`config.mk`:
```
export PLATFORM = ihp-sg13g2
export DESIGN_NAME = fft8_controller
export DESIGN_NICKNAME = d
export VERILOG_FILES = /design/src/rtl/fft8_pkg.sv /design/src/rtl/fft8_addr_gen.sv /design/src/rtl/fft8_controller.sv
export SDC_FILE = /design/constraint.sdc
export NUM_CORES = 1
export LEC_CHECK = 0
export ABC_AREA = 1
export ABC_CLOCK_PERIOD_IN_PS = 1700
export BUFFER_PORTS_ARGS = -buffer_cell sg13g2_buf_2
export CAP_MARGIN = 10
export CORE_MARGIN = 24
export CORE_UTILIZATION = 59
export CTS_CLUSTER_SIZE = 6
export DETAILED_ROUTE_END_ITERATION = 12
export PLACE_DENSITY = 0.86
export SYNTH_ARGS = -nofsm -noshare
export SYNTH_HDL_FRONTEND = slang
export SYNTH_SLANG_ARGS = --single-unit
```
`constraint.sdc`:
```
create_clock -name clk -period 1.7 [get_ports clk]
set_input_delay 0.255 -clock clk [delete_from_list [all_inputs] [get_ports clk]]
set_output_delay 0.255 -clock clk [all_outputs]
set_load 0.03 [all_outputs]
```
`src/rtl/fft8_pkg.sv`:
```
// Shared types and helpers for the 8-point radix-2 DIT FFT sequencer.
package fft8_pkg;

  localparam int N     = 8;
  localparam int LOG2N = 3;

  typedef enum logic [2:0] {
    ST_IDLE,
    ST_LOAD,
    ST_ISSUE,
    ST_DRAIN,
    ST_OUTPUT
  } fft8_state_e;

  // Twiddle index m selects W8^m; only m = 0..3 occur in a DIT 8-point transform.
  typedef logic [1:0] tw_idx_t;

  // One slot of the write-back delay line.
  typedef struct packed {
    logic             valid;
    logic [LOG2N-1:0] a;
    logic [LOG2N-1:0] b;
  } wb_entry_t;

  function automatic logic [LOG2N-1:0] bitrev3(input logic [LOG2N-1:0] v);
    return {v[0], v[1], v[2]};
  endfunction

endpackage

```
`src/rtl/fft8_addr_gen.sv`:
```
// Combinational butterfly address/twiddle generator: (stage, k) -> (a, b, tw).
module fft8_addr_gen
  import fft8_pkg::*;
(
  input  logic [1:0]       stage,
  input  logic [1:0]       k,
  output logic [LOG2N-1:0] addr_a,
  output logic [LOG2N-1:0] addr_b,
  output tw_idx_t          tw
);

  logic [LOG2N-1:0] span;
  logic [LOG2N-1:0] j;
  logic [LOG2N-1:0] grp_base;

  // Butterflies in a stage are grouped in blocks of 2*span; j is the offset inside a block.
  always_comb begin
    span     = 3'd1 << stage;
    j        = {1'b0, k} & (span - 3'd1);
    grp_base = ({1'b0, k} >> stage) << ({1'b0, stage} + 3'd1);
    addr_a   = grp_base + j;
    addr_b   = addr_a + span;
    tw       = tw_idx_t'(j << (2'd2 - stage));
  end

endmodule

```
`src/rtl/fft8_controller.sv`:
```
// Sequencer for the 8-point DIT FFT: bit-reversed load, 3 stages of 4 butterflies, natural-order unload.
module fft8_controller
  import fft8_pkg::*;
#(
  parameter int BF_LAT = 2
) (
  input  logic             clk,
  input  logic             rst,
  input  logic             start,
  input  logic             in_valid,
  output logic             in_ready,
  output logic             ld_we,
  output logic [LOG2N-1:0] ld_addr,
  output logic             bf_valid,
  output logic [LOG2N-1:0] bf_addr_a,
  output logic [LOG2N-1:0] bf_addr_b,
  output tw_idx_t          bf_tw,
  output logic [1:0]       bf_stage,
  output logic             wb_en,
  output logic [LOG2N-1:0] wb_addr_a,
  output logic [LOG2N-1:0] wb_addr_b,
  output logic             out_valid,
  input  logic             out_ready,
  output logic [LOG2N-1:0] out_addr,
  output logic             busy,
  output logic             done
);

  // Handshakes: a transfer happens in exactly the cycles where valid and ready
  // are both high; ready never depends on valid, and the controller holds its
  // own valid/address steady until the transfer completes.

  localparam logic [2:0]       DRAIN_LAST = 3'(BF_LAT - 1);
  localparam logic [1:0]       LAST_STAGE = 2'(LOG2N - 1);
  localparam logic [1:0]       LAST_K     = 2'(N / 2 - 1);
  localparam logic [LOG2N-1:0] LAST_IDX   = 3'(N - 1);

  fft8_state_e      state;
  fft8_state_e      state_nx;
  logic [LOG2N-1:0] n_q;
  logic [LOG2N-1:0] out_cnt_q;
  logic [1:0]       stage_q;
  logic [1:0]       k_q;
  logic [2:0]       drain_q;
  logic             done_q;
  logic             out_fire;
  logic [LOG2N-1:0] ag_a;
  logic [LOG2N-1:0] ag_b;
  tw_idx_t          ag_tw;
  wb_entry_t        line_q [BF_LAT];

  fft8_addr_gen u_addr_gen (
    .stage  (stage_q),
    .k      (k_q),
    .addr_a (ag_a),
    .addr_b (ag_b),
    .tw     (ag_tw)
  );

  always_ff @(posedge clk) begin
    if (rst) state <= ST_IDLE;
    else     state <= state_nx;
  end

  always_comb begin
    state_nx  = state;
    in_ready  = 1'b0;
    bf_valid  = 1'b0;
    out_valid = 1'b0;
    case (state)
      ST_IDLE: begin
        if (start) state_nx = ST_LOAD;
      end
      ST_LOAD: begin
        in_ready = 1'b1;
        if (in_valid && n_q == LAST_IDX) state_nx = ST_ISSUE;
      end
      ST_ISSUE: begin
        bf_valid = 1'b1;
        if (k_q == LAST_K) state_nx = ST_DRAIN;
      end
      ST_DRAIN: begin
        if (drain_q == DRAIN_LAST)
          state_nx = (stage_q == LAST_STAGE) ? ST_OUTPUT : ST_ISSUE;
      end
      ST_OUTPUT: begin
        out_valid = 1'b1;
        if (out_ready && out_cnt_q == LAST_IDX) state_nx = ST_IDLE;
      end
      default: state_nx = ST_IDLE;
    endcase
  end

  assign ld_we     = in_valid & in_ready;
  assign ld_addr   = in_ready ? bitrev3(n_q) : '0;
  assign bf_addr_a = bf_valid ? ag_a : '0;
  assign bf_addr_b = bf_valid ? ag_b : '0;
  assign bf_tw     = bf_valid ? ag_tw : '0;
  assign bf_stage  = bf_valid ? stage_q : '0;
  assign out_fire  = out_valid & out_ready;
  assign out_addr  = out_valid ? out_cnt_q : '0;
  assign busy      = (state != ST_IDLE);
  assign done      = done_q;

  // Counters wrap naturally (n, k, out count) at the end of their phase.
  always_ff @(posedge clk) begin
    if (rst) begin
      n_q       <= '0;
      out_cnt_q <= '0;
      stage_q   <= '0;
      k_q       <= '0;
      drain_q   <= '0;
      done_q    <= 1'b0;
    end else begin
      done_q <= out_fire && (out_cnt_q == LAST_IDX);
      case (state)
        ST_IDLE: begin
          if (start) begin
            n_q       <= '0;
            out_cnt_q <= '0;
            stage_q   <= '0;
            k_q       <= '0;
            drain_q   <= '0;
          end
        end
        ST_LOAD: begin
          if (ld_we) n_q <= n_q + 3'd1;
        end
        ST_ISSUE: begin
          k_q     <= k_q + 2'd1;
          drain_q <= '0;
        end
        ST_DRAIN: begin
          if (drain_q == DRAIN_LAST) begin
            drain_q <= '0;
            if (stage_q != LAST_STAGE) stage_q <= stage_q + 2'd1;
          end else begin
            drain_q <= drain_q + 3'd1;
          end
        end
        ST_OUTPUT: begin
          if (out_fire) out_cnt_q <= out_cnt_q + 3'd1;
        end
        default: ;
      endcase
    end
  end

  // Write-back delay line runs regardless of state so the last issues of a
  // stage still retire during DRAIN.
  always_ff @(posedge clk) begin
    if (rst) begin
      for (int i = 0; i < BF_LAT; i++) line_q[i] <= '0;
    end else begin
      line_q[0] <= '{valid: bf_valid, a: bf_addr_a, b: bf_addr_b};
      for (int i = 1; i < BF_LAT; i++) line_q[i] <= line_q[i-1];
    end
  end

  assign wb_en     = line_q[BF_LAT-1].valid;
  assign wb_addr_a = line_q[BF_LAT-1].a;
  assign wb_addr_b = line_q[BF_LAT-1].b;

endmodule

```
# After elaboration in Yosys (flattened, before gate mapping)
# Memories as Yosys holds them, arrays and structs flattened.
# Index checks and enable logic that the tools add are counted.
# totals
reg_bits,17
mem_bits_rw,14
input_bits,5
output_inout_bits,29
elab_cells,94
mem_count,1
# mem_list
name,words,word_bits,rd,rd_ports_with_merged_regs,write_ports,line,text
line_q,2,7,2,0,2,fft8_controller.sv:50,wb_entry_t line_q [BF_LAT];
# classes
n_addsub,10
n_eq_ne,18
n_shift,4
n_mux,33
n_bitwise,5
reduce_logical,16
# ops
cell,n
$mux W3,14
$ne A2 B2 Y1 const B,9
$pmux W3 S5,1
$mux W7,2
$pmux W3 S2,2
$mux W2,5
$add A3 B1 Y3 const B,3
$eq A3 B3 Y1 const B,3
$pmux W3 S3,1
$pmux W2 S2,2
$reduce_bool A2 Y1,4
$add A3 B3 Y3,2
$eq A3 B1 Y1 const B,2
$eq A3 B2 Y1 const B,2
$mux W1,6
$reduce_and A3 Y1,2
$reduce_bool A3 Y1,2
$reduce_and A5 Y1,1
$add A2 B1 Y2 const B,2
$eq A2 B2 Y1 const B,2
$reduce_and A2 Y1,2
$reduce_and A4 Y1,1
$add A2 B1 Y3 const B,1
$and A2 B3 Y3,1
10 further kinds,14

# Depth between registers and ports, before layout
# Gate-level depths: netlist of run 1.
# logic_depth
word_depth,7
ltp_mapped,10
depth_no_buf,10

# Modules after synthesis
# From an unflattened synthesis of run 1, not the netlist that was laid out.
# unflattened
hier_cells,212
area_unflattened_um2,3011.8
# modules_own_cells
mod,instances,cells_each,area_per_inst_um2,seq_area_each_um2
fft8_controller,1,194,2863.0,1518.7
fft8_addr_gen,1,18,148.8,0.0

# Worst setup path after synthesis of run 1
# Ideal clock, no wire load.
# synth_timing
path_type,flip-flop to output port
startpoint,register state[1]
endpoint,output bf_addr_b[1]
arrival_time_ps,1129
t_required_ps,1445
path_slack_ps,316
path_stages_with_launch,8
n_path_buf,1
path_cell_list,dfrbpq_1 -> buf_16 -> nand2_2 -> nor2_2 -> inv_2 -> nor2_1 -> nand2_1 -> nand2_1
# synth_between
elab_chain_cells,3
# synth_rtl
element,line,text
from (decl),fft8_controller.sv:38,fft8_state_e state;
from (signal assigned),fft8_controller.sv:62,else state <= state_nx;
$eq A3 B2 Y1,fft8_controller.sv:70,case (state)
$mux W1,fft8_controller.sv:70,
net bf_valid,fft8_controller.sv:14,"output logic bf_valid,"
$mux W3,fft8_controller.sv:97,assign bf_addr_b = bf_valid ? ag_b : '0;
to (decl),fft8_controller.sv:16,"output logic [LOG2N-1:0] bf_addr_b,"
# The timed path passes the listed nets, and every way through them passes these cells.

# Worst setup path in the final report of run 1
# layout_timing
startpoint,register state[2]
endpoint,output bf_addr_b[1]
# layout_between
elab_chain_cells,3
# layout_rtl
element,line
$eq A3 B2 Y1,fft8_controller.sv:70
$mux W1,fft8_controller.sv:70
$mux W3,fft8_controller.sv:97
# No other way between the ends.

==> results of run 1 <==
[final timing paths]
| path | endpoint | start | cells after the start |
|---|---|---|---|
| worst max-delay path | bf_addr_b[1] | state[2]$_SDFFE_PP0P_ | 8 |
| worst max register to register | state[1]$_SDFFE_PP0P_ | state[1]$_SDFFE_PP0P_ | 8 |
| worst min-delay path | line_q[0][9]$_SDFF_PP0_ | rst | 2 |
| worst min register to register | line_q[0][11]$_SDFF_PP0_ | line_q[0][4]$_SDFF_PP0_ | 1 |
[state kept, by name, indices dropped and copies added, names as in the netlist]
| signal | flops |
|---|---|
| done | 1 |
| drain_q | 3 |
| k_q | 2 |
| line_q | 14 |
| n_q | 3 |
| out_cnt_q | 3 |
| stage_q | 2 |
| state | 3 |
[where the power goes]
group / total (mW) / internal, mW / switching [mW]
combinational: 0.518 / 0.181 / 0.336
sequential: 1.12 / 1.08 / 0.0442
clock: 0.354 / 0.195 / 0.159
[area by class of cell]
type	count	area, um^2	share of cell area, %
repair buffers	38	336	9.40
clock inverters	1	5.44	0.152
clock buffers	9	131	3.66
multi-input cells	134	1190	33.4
inverters	28	165	4.62
flip-flops and latches	31	1520	42.5
tie cells	31	225	6.30
[per-stage QoR]
stage / instances / hold slack [ns] / setup WS [ns] / utilization, % / area, um^2
after floorplan: 233 / 0.246 / 0.316 / - / 3200
after global placement: 262 / 0.248 / 0.556 / 71.1 / 3440
after detailed placement: 262 / 0.249 / 0.514 / 71.1 / 3440
after CTS: 272 / 0.210 / 0.270 / 73.9 / 3570
after global routing: 272 / 0.202 / 0.132 / 73.9 / 3570
final: 272 / 0.211 / 0.257 / 73.9 / 3570
[per-layer routing]
metal	share of wire, %	routed length (um)	vias up
Metal1	-	-	764
Metal2	59	2930	586
Metal3	39	1940	23
Metal4	2.4	120	0
Metal5	0	0	-
[cells in the mapped netlist]
cell,n,area share [%]
dfrbpq_1,31,51
nor3_1,8,2.4
nor3_2,4,2.2
nand2_2,3,1.1
buf_16,1,1.5
nand2b_1,1,0.30
a221oi_1,1,0.49
nand3_1,11,3.3
nand3b_1,3,1.3
nand2_1,27,6.6
and2_1,1,0.30
nor2b_1,16,4.9
a22oi_1,2,0.73
nor2_2,8,2.9
inv_2,4,0.97
inv_1,23,4.2
inv_4,1,0.36
tiehi,1,0.24
o21ai_1,8,2.4
buf_1,8,1.9
a21oi_1,11,3.3
nor2b_2,2,0.85
nor2_1,28,6.8
[critical path, cell delays in order, from the launching register on]
cell and delay [ns]:
dfrbpq_1 0.22, inv_2 0.09, nand2_2 0.08, nor2_2 0.10
inv_2 0.09, nor2_2 0.08, a22oi_1 0.13, nand2_1 0.06
buf_2 0.12
[kinds of logic after synthesis]
kind of cell	Yosys count	synth area share, %
flip-flops	31	50.9
AND/OR/NAND/NOR	112	32.9
buffers and inverters	37	8.99
other	1	0.243
AO/OA/AOI/OAI	22	6.98
[cells in the final DEF, fill, tap and decap left out, drive strengths merged]
cell    count
a21oi      11
nand2b      1
a221oi      1
nand3b      3
nor2       36
buf        47
nor3       12
tiehi      31
nand3      11
and2        1
a22oi       2
inv        29
nand2      30
o21ai       8
nor2b      18
dfrbpq     31
==> summary.md, run 1 <==
| Metric | Value |
|---|---|
| Core area | `4830 um^2` |
| Endpoints failing hold | `0` |
| Fraction of layout cells with a size suffix above 1 | `23.5%` |
| Worst EP arrival | `1.19 ns` |
| Total power | `1.99 mW` |
| Final Cycle Share | `84.9%` |
| Final wirelength | `4990 um` |
| Clock transition at path regs | `0.04 ns` |
| Worst-Skew Late Latency | `0.22 ns` |
| Worst-path fanout max | `7` |
| Unrepaired setup endpoints after global routing | `no` |
| Worst Setup Start Kind | `flip-flop` |
| Final nets | `278` |
| First-pass GRT wire length | `7860 um` |
| Crit path kind | `reg2out` |
| Drt via density | `5.05` |
| Status | `finished clean` |
| Post-Syn Area per Cell | `14.7 um^2` |
| Final Skew | `0.00295 ns` |
| Fillers | `242` |
| Area grow syn2layout | `19.6%` |
| Seq cells post-synth | `31` |
| CTS resizes | `0` |
| Routability congestion estimate | `0.507` |
| Power per cell area | `558 nW/um^2` |
| Maxcap violations | `0` |
| Worst hold path type | `in2reg` |
| GRT Metal3 Usage | `7.42%` |
| Gr ovfl total | `0` |
| Minimum clock period | `1.44 ns` |
| Max-fanout violation count | `0` |
| Grt Metal2 use | `13.9%` |
| Per-cell routed wire length | `18.3 um` |
| Max H-tree Level | `3` |
| Max-slew headroom | `91.2%` |
| Initial drt markers | `46` |
| Clock sinks | `31` |
| Setup TNS Final | `0 ns` |
| Port-buffer cells | `33` |
| Worst slew pin tran | `0.220 ns` |
| Vias | `1373` |
| Worst Path Required | `1.44 ns` |
| Die H | `119 um` |
| Metal4 GRT Util | `0%` |
| Post-synthesis sequential area ratio | `50.9%` |
| Pin count of the biggest net entering global routing | `9` |
| Final Setup Violations | `0` |
| Total global routing track utilization | `5.13%` |
| Die area | `14200 um^2` |
| Count of final max-slew check failures | `0` |
| Total CTS buffers | `9` |
| Worst VDD drop | `6160 uV` |
| I/O pin cnt | `34` |
| CTS max path bufs | `2` |
| Library cells used by synthesis | `23` |
| Leakage | `94.2 nW` |
| R2R setup slack | `0.51 ns` |
| Critical path capture point type | `output port` |
| Hold buffers post-CTS | `0` |
| Initial Utilization | `61.8%` |
| Initial antenna violation count | `0` |
| Max Clk Rate | `693 MHz` |
| Post-route ant nets | `0` |
| YS warnings | `1` |
| Post-route DRC violation count | `0` |
| Clock root cell | `buf_4` |
| Cells after Synth | `203` |
| HPWL after detailed placement | `4080 um` |
| Antenna cells | `0` |
| Global route hottest layer | `Metal2` |
| # Post-CTS Setup Buffers | `0` |
| Vias in the first global route | `1285` |
| Row count | `18` |
| DRT Pass-1 Iters | `4` |
| CTS tree | `built` |
| Die Wd | `119 um` |
| Tap cell count | `0` |
| Area of the mapped netlist | `2990 um^2` |
(Power assumes the default switching activity.)
==> inputs of run 2 (changes only) <==
ABC_CLOCK_PERIOD_IN_PS = 1400   (was 1700)
CORE_UTILIZATION = 55   (was 59)
PLACE_DENSITY = 0.81   (was 0.86)
clock period = 1.4 ns   (was 1.7 ns; I/O delays follow)
==> summary.md, run 2 (synthesis results as in run 1) <==
| Metric | Value |
|---|---|
| Worst Setup Start Kind | `flip-flop` |
| Sequential Power Share | `55.8% (-0.4 points)` |
| Worst Path Required | `1.19 ns (-0.25 ns)` |
| Post-route DRC violation count | `0 (unchanged)` |
| Per-cell routed wire length | `18.6 um (+1.5%)` |
| Clock transition at path regs | `0.04 ns (about the same)` |
| Pin count of the biggest net entering global routing | `9 (unchanged)` |
| Status | `finished clean` |
| Fillers | `237 (-2.1%)` |
| Max-fanout violation count | `0 (unchanged)` |
| Max Clk Rate | `747 MHz` |
| Clock sinks | `31 (unchanged)` |
| Max-slew headroom | `90.5% (-0.69 points)` |
| Hold slack | `0.169 ns (-0.0425 ns)` |
| DRT Pass-1 Iters | `4 (unchanged)` |
| Row count | `18 (unchanged)` |
| Tap cell count | `0 (unchanged)` |
| Critical Path, Cell by Cell | `inv_4 -> nand2_2 -> nor2_2 -> inv_4 -> nor2_2 -> a22oi_1 -> nand2_1 -> buf_4` |
| Util after Layout | `72.1% (-1.8 points)` |
| Dpl cell area | `3440 um^2 (unchanged)` |
| Max H-tree Level | `3 (unchanged)` |
| Endpoints failing hold | `0 (unchanged)` |
| Count of final max-slew check failures | `0 (unchanged)` |
| Total CTS buffers | `9 (unchanged)` |
| Post-route ant nets | `0 (unchanged)` |
| Leakage | `106 nW (+13%)` |
| Routability congestion estimate | `0.469 (-7.4%)` |
| Max stage delay on crit path | `0.21 ns (about the same)` |
| Final Setup Violations | `0 (unchanged)` |
| CTS tree | `built` |
| Crit path max-delay family | `simple AND/OR/NAND/NOR gates` |
| Worst hold path type | `in2reg` |
| Die Wd | `122 um (+2.1%)` |
| Total global routing track utilization | `4.97% (-0.16 points)` |
| Minimum clock period | `1.34 ns` |
| Reg2reg path depth | `8 (unchanged)` |
| CP Buf/Inv Count | `3 (unchanged)` |
| Worst-Skew Late Latency | `0.22 ns (about the same)` |
| Die area | `14800 um^2 (+4.3%)` |
| Vias | `1372 (-0.073%)` |
| CTS max path bufs | `2 (unchanged)` |
| Fraction of layout cells with a size suffix above 1 | `24.1% (+0.56 points)` |
| Die H | `122 um (+2.1%)` |
| Largest Register | `line_q` |
| Hold Path Depth | `2 (unchanged)` |
| First-pass GRT wire length | `7810 um (-0.64%)` |
| Switching power total | `0.677 mW (+25%)` |
| Final wirelength | `5110 um (+2.3%)` |
| Final Skew | `0.00733 ns (+0.00438 ns)` |
| Worst slew pin tran | `0.238 ns (+0.0174 ns)` |
| Area grow syn2layout | `20.7%` |
| Power per cell area | `680 nW/um^2 (+22%)` |
| Initial Utilization | `59.8% (-2.0 points)` |
| Most frequent cells in the layout | `buf_2, tiehi, dfrbpq_1` |
| Drt via density | `5.01 (-0.80%)` |
| Clk network pwr share | `18.0% (+0.2 points)` |
| Worst VDD drop | `5760 uV (-6.5%)` |
| Final Cycle Share | `95.6%` |
| Worst-path fanout max | `7 (unchanged)` |
| Maxcap violations | `0 (unchanged)` |
| CP Depth | `8 (unchanged)` |
| Antenna cells | `0 (unchanged)` |
| Post-route cell area | `3600 um^2 (+0.86%)` |
| Critical path capture point type | `output port` |
| Clock root cell | `buf_4` |
| Gr ovfl total | `0 (unchanged)` |
| Worst EP arrival | `1.13 ns (-0.06 ns)` |
| I/O pin cnt | `34 (unchanged)` |
| Vias in the first global route | `1351 (+5.1%)` |
| Largest register FFs | `14 (unchanged)` |
| Core area | `5000 um^2 (+3.4%)` |
| Pint | `1.77 mW (+22%)` |
| Initial drt markers | `73 (+59%)` |
| Crit-path slowest cell | `dfrbpq_2` |
| Final nets | `280 (+0.72%)` |
| Switching Fraction | `27.6% (+0.52 points)` |
| Initial antenna violation count | `0 (unchanged)` |
| Port-buffer cells | `33 (unchanged)` |
| Crit path kind | `reg2out` |
| Gate power share | `26.2% (+0.2 points)` |
| HPWL after detailed placement | `3920 um (-3.8%)` |
| Most common library cell in the layout ignoring fill and taps | `buf_2` |
run 2: cell count changes in the layout (fill, tap and decap cells not counted), sizes merged:
cell,delta
buf,+2
run 2: worst paths after layout:
path                           startpoint                       end  slack [ns]
setup / recovery    state[2]$_SDFFE_PP0P_              bf_addr_b[1]        0.06
hold / removal                        rst   line_q[0][9]$_SDFF_PP0_        0.17
setup reg to reg    state[0]$_SDFFE_PP0P_     state[0]$_SDFFE_PP0P_        0.28
hold reg to reg   line_q[0][4]$_SDFF_PP0_  line_q[0][11]$_SDFF_PP0_        0.25
run 2: layout make-up:
type                            instances  area (um^2)  share of cell area, %
Clock buffer                            9          131                   3.63
Clock inverter                          1         5.44                  0.151
Inverter                               28          172                   4.78
Multi-Input combinational cell        134         1190                   33.1
Sequential cell                        31         1520                   42.2
Tie cell                               31          225                   6.24
Timing Repair Buffer                   40          356                   9.87
run 2: power groups by stage:
stage	registers (mW)	clock network, mW	logic, mW
floorplan	1.36	0	0.515
global placement	1.37	0	0.617
detailed placement	1.38	0	0.620
CTS	1.36	0.454	0.622
global route	1.37	0.497	0.714
finish	1.37	0.441	0.641
run 2: timing repair:
item,CTS,global route
gates resized for setup,0,5
setup buffers,0,2
hold buffers,0,0
endpoints found under the setup margin,0,5
run 2: per-layer routing:
layer | wire, um | vias to the layer above | share of wire (%) | track usage, %
Metal5 | 1 | - | 0.020 | 0
Metal4 | 192 | 2 | 3.8 | 0
Metal3 | 2080 | 42 | 41 | 7.34
Metal2 | 2830 | 556 | 55 | 13.2
Metal1 | - | 772 | - | -
run 2: through the flow:
step           TNS, ns  power (mW)  cells  setup WS, ns
5_1_grt        -0.0312        2.58    274       -0.0255
4_1_cts              0        2.44    272       0.00627
3_5_place_dp         0        2.00    262         0.249
2_1_floorplan        0        1.88    233        0.0609
6_report             0        2.45    274        0.0619
3_3_place_gp         0        1.99    262         0.297
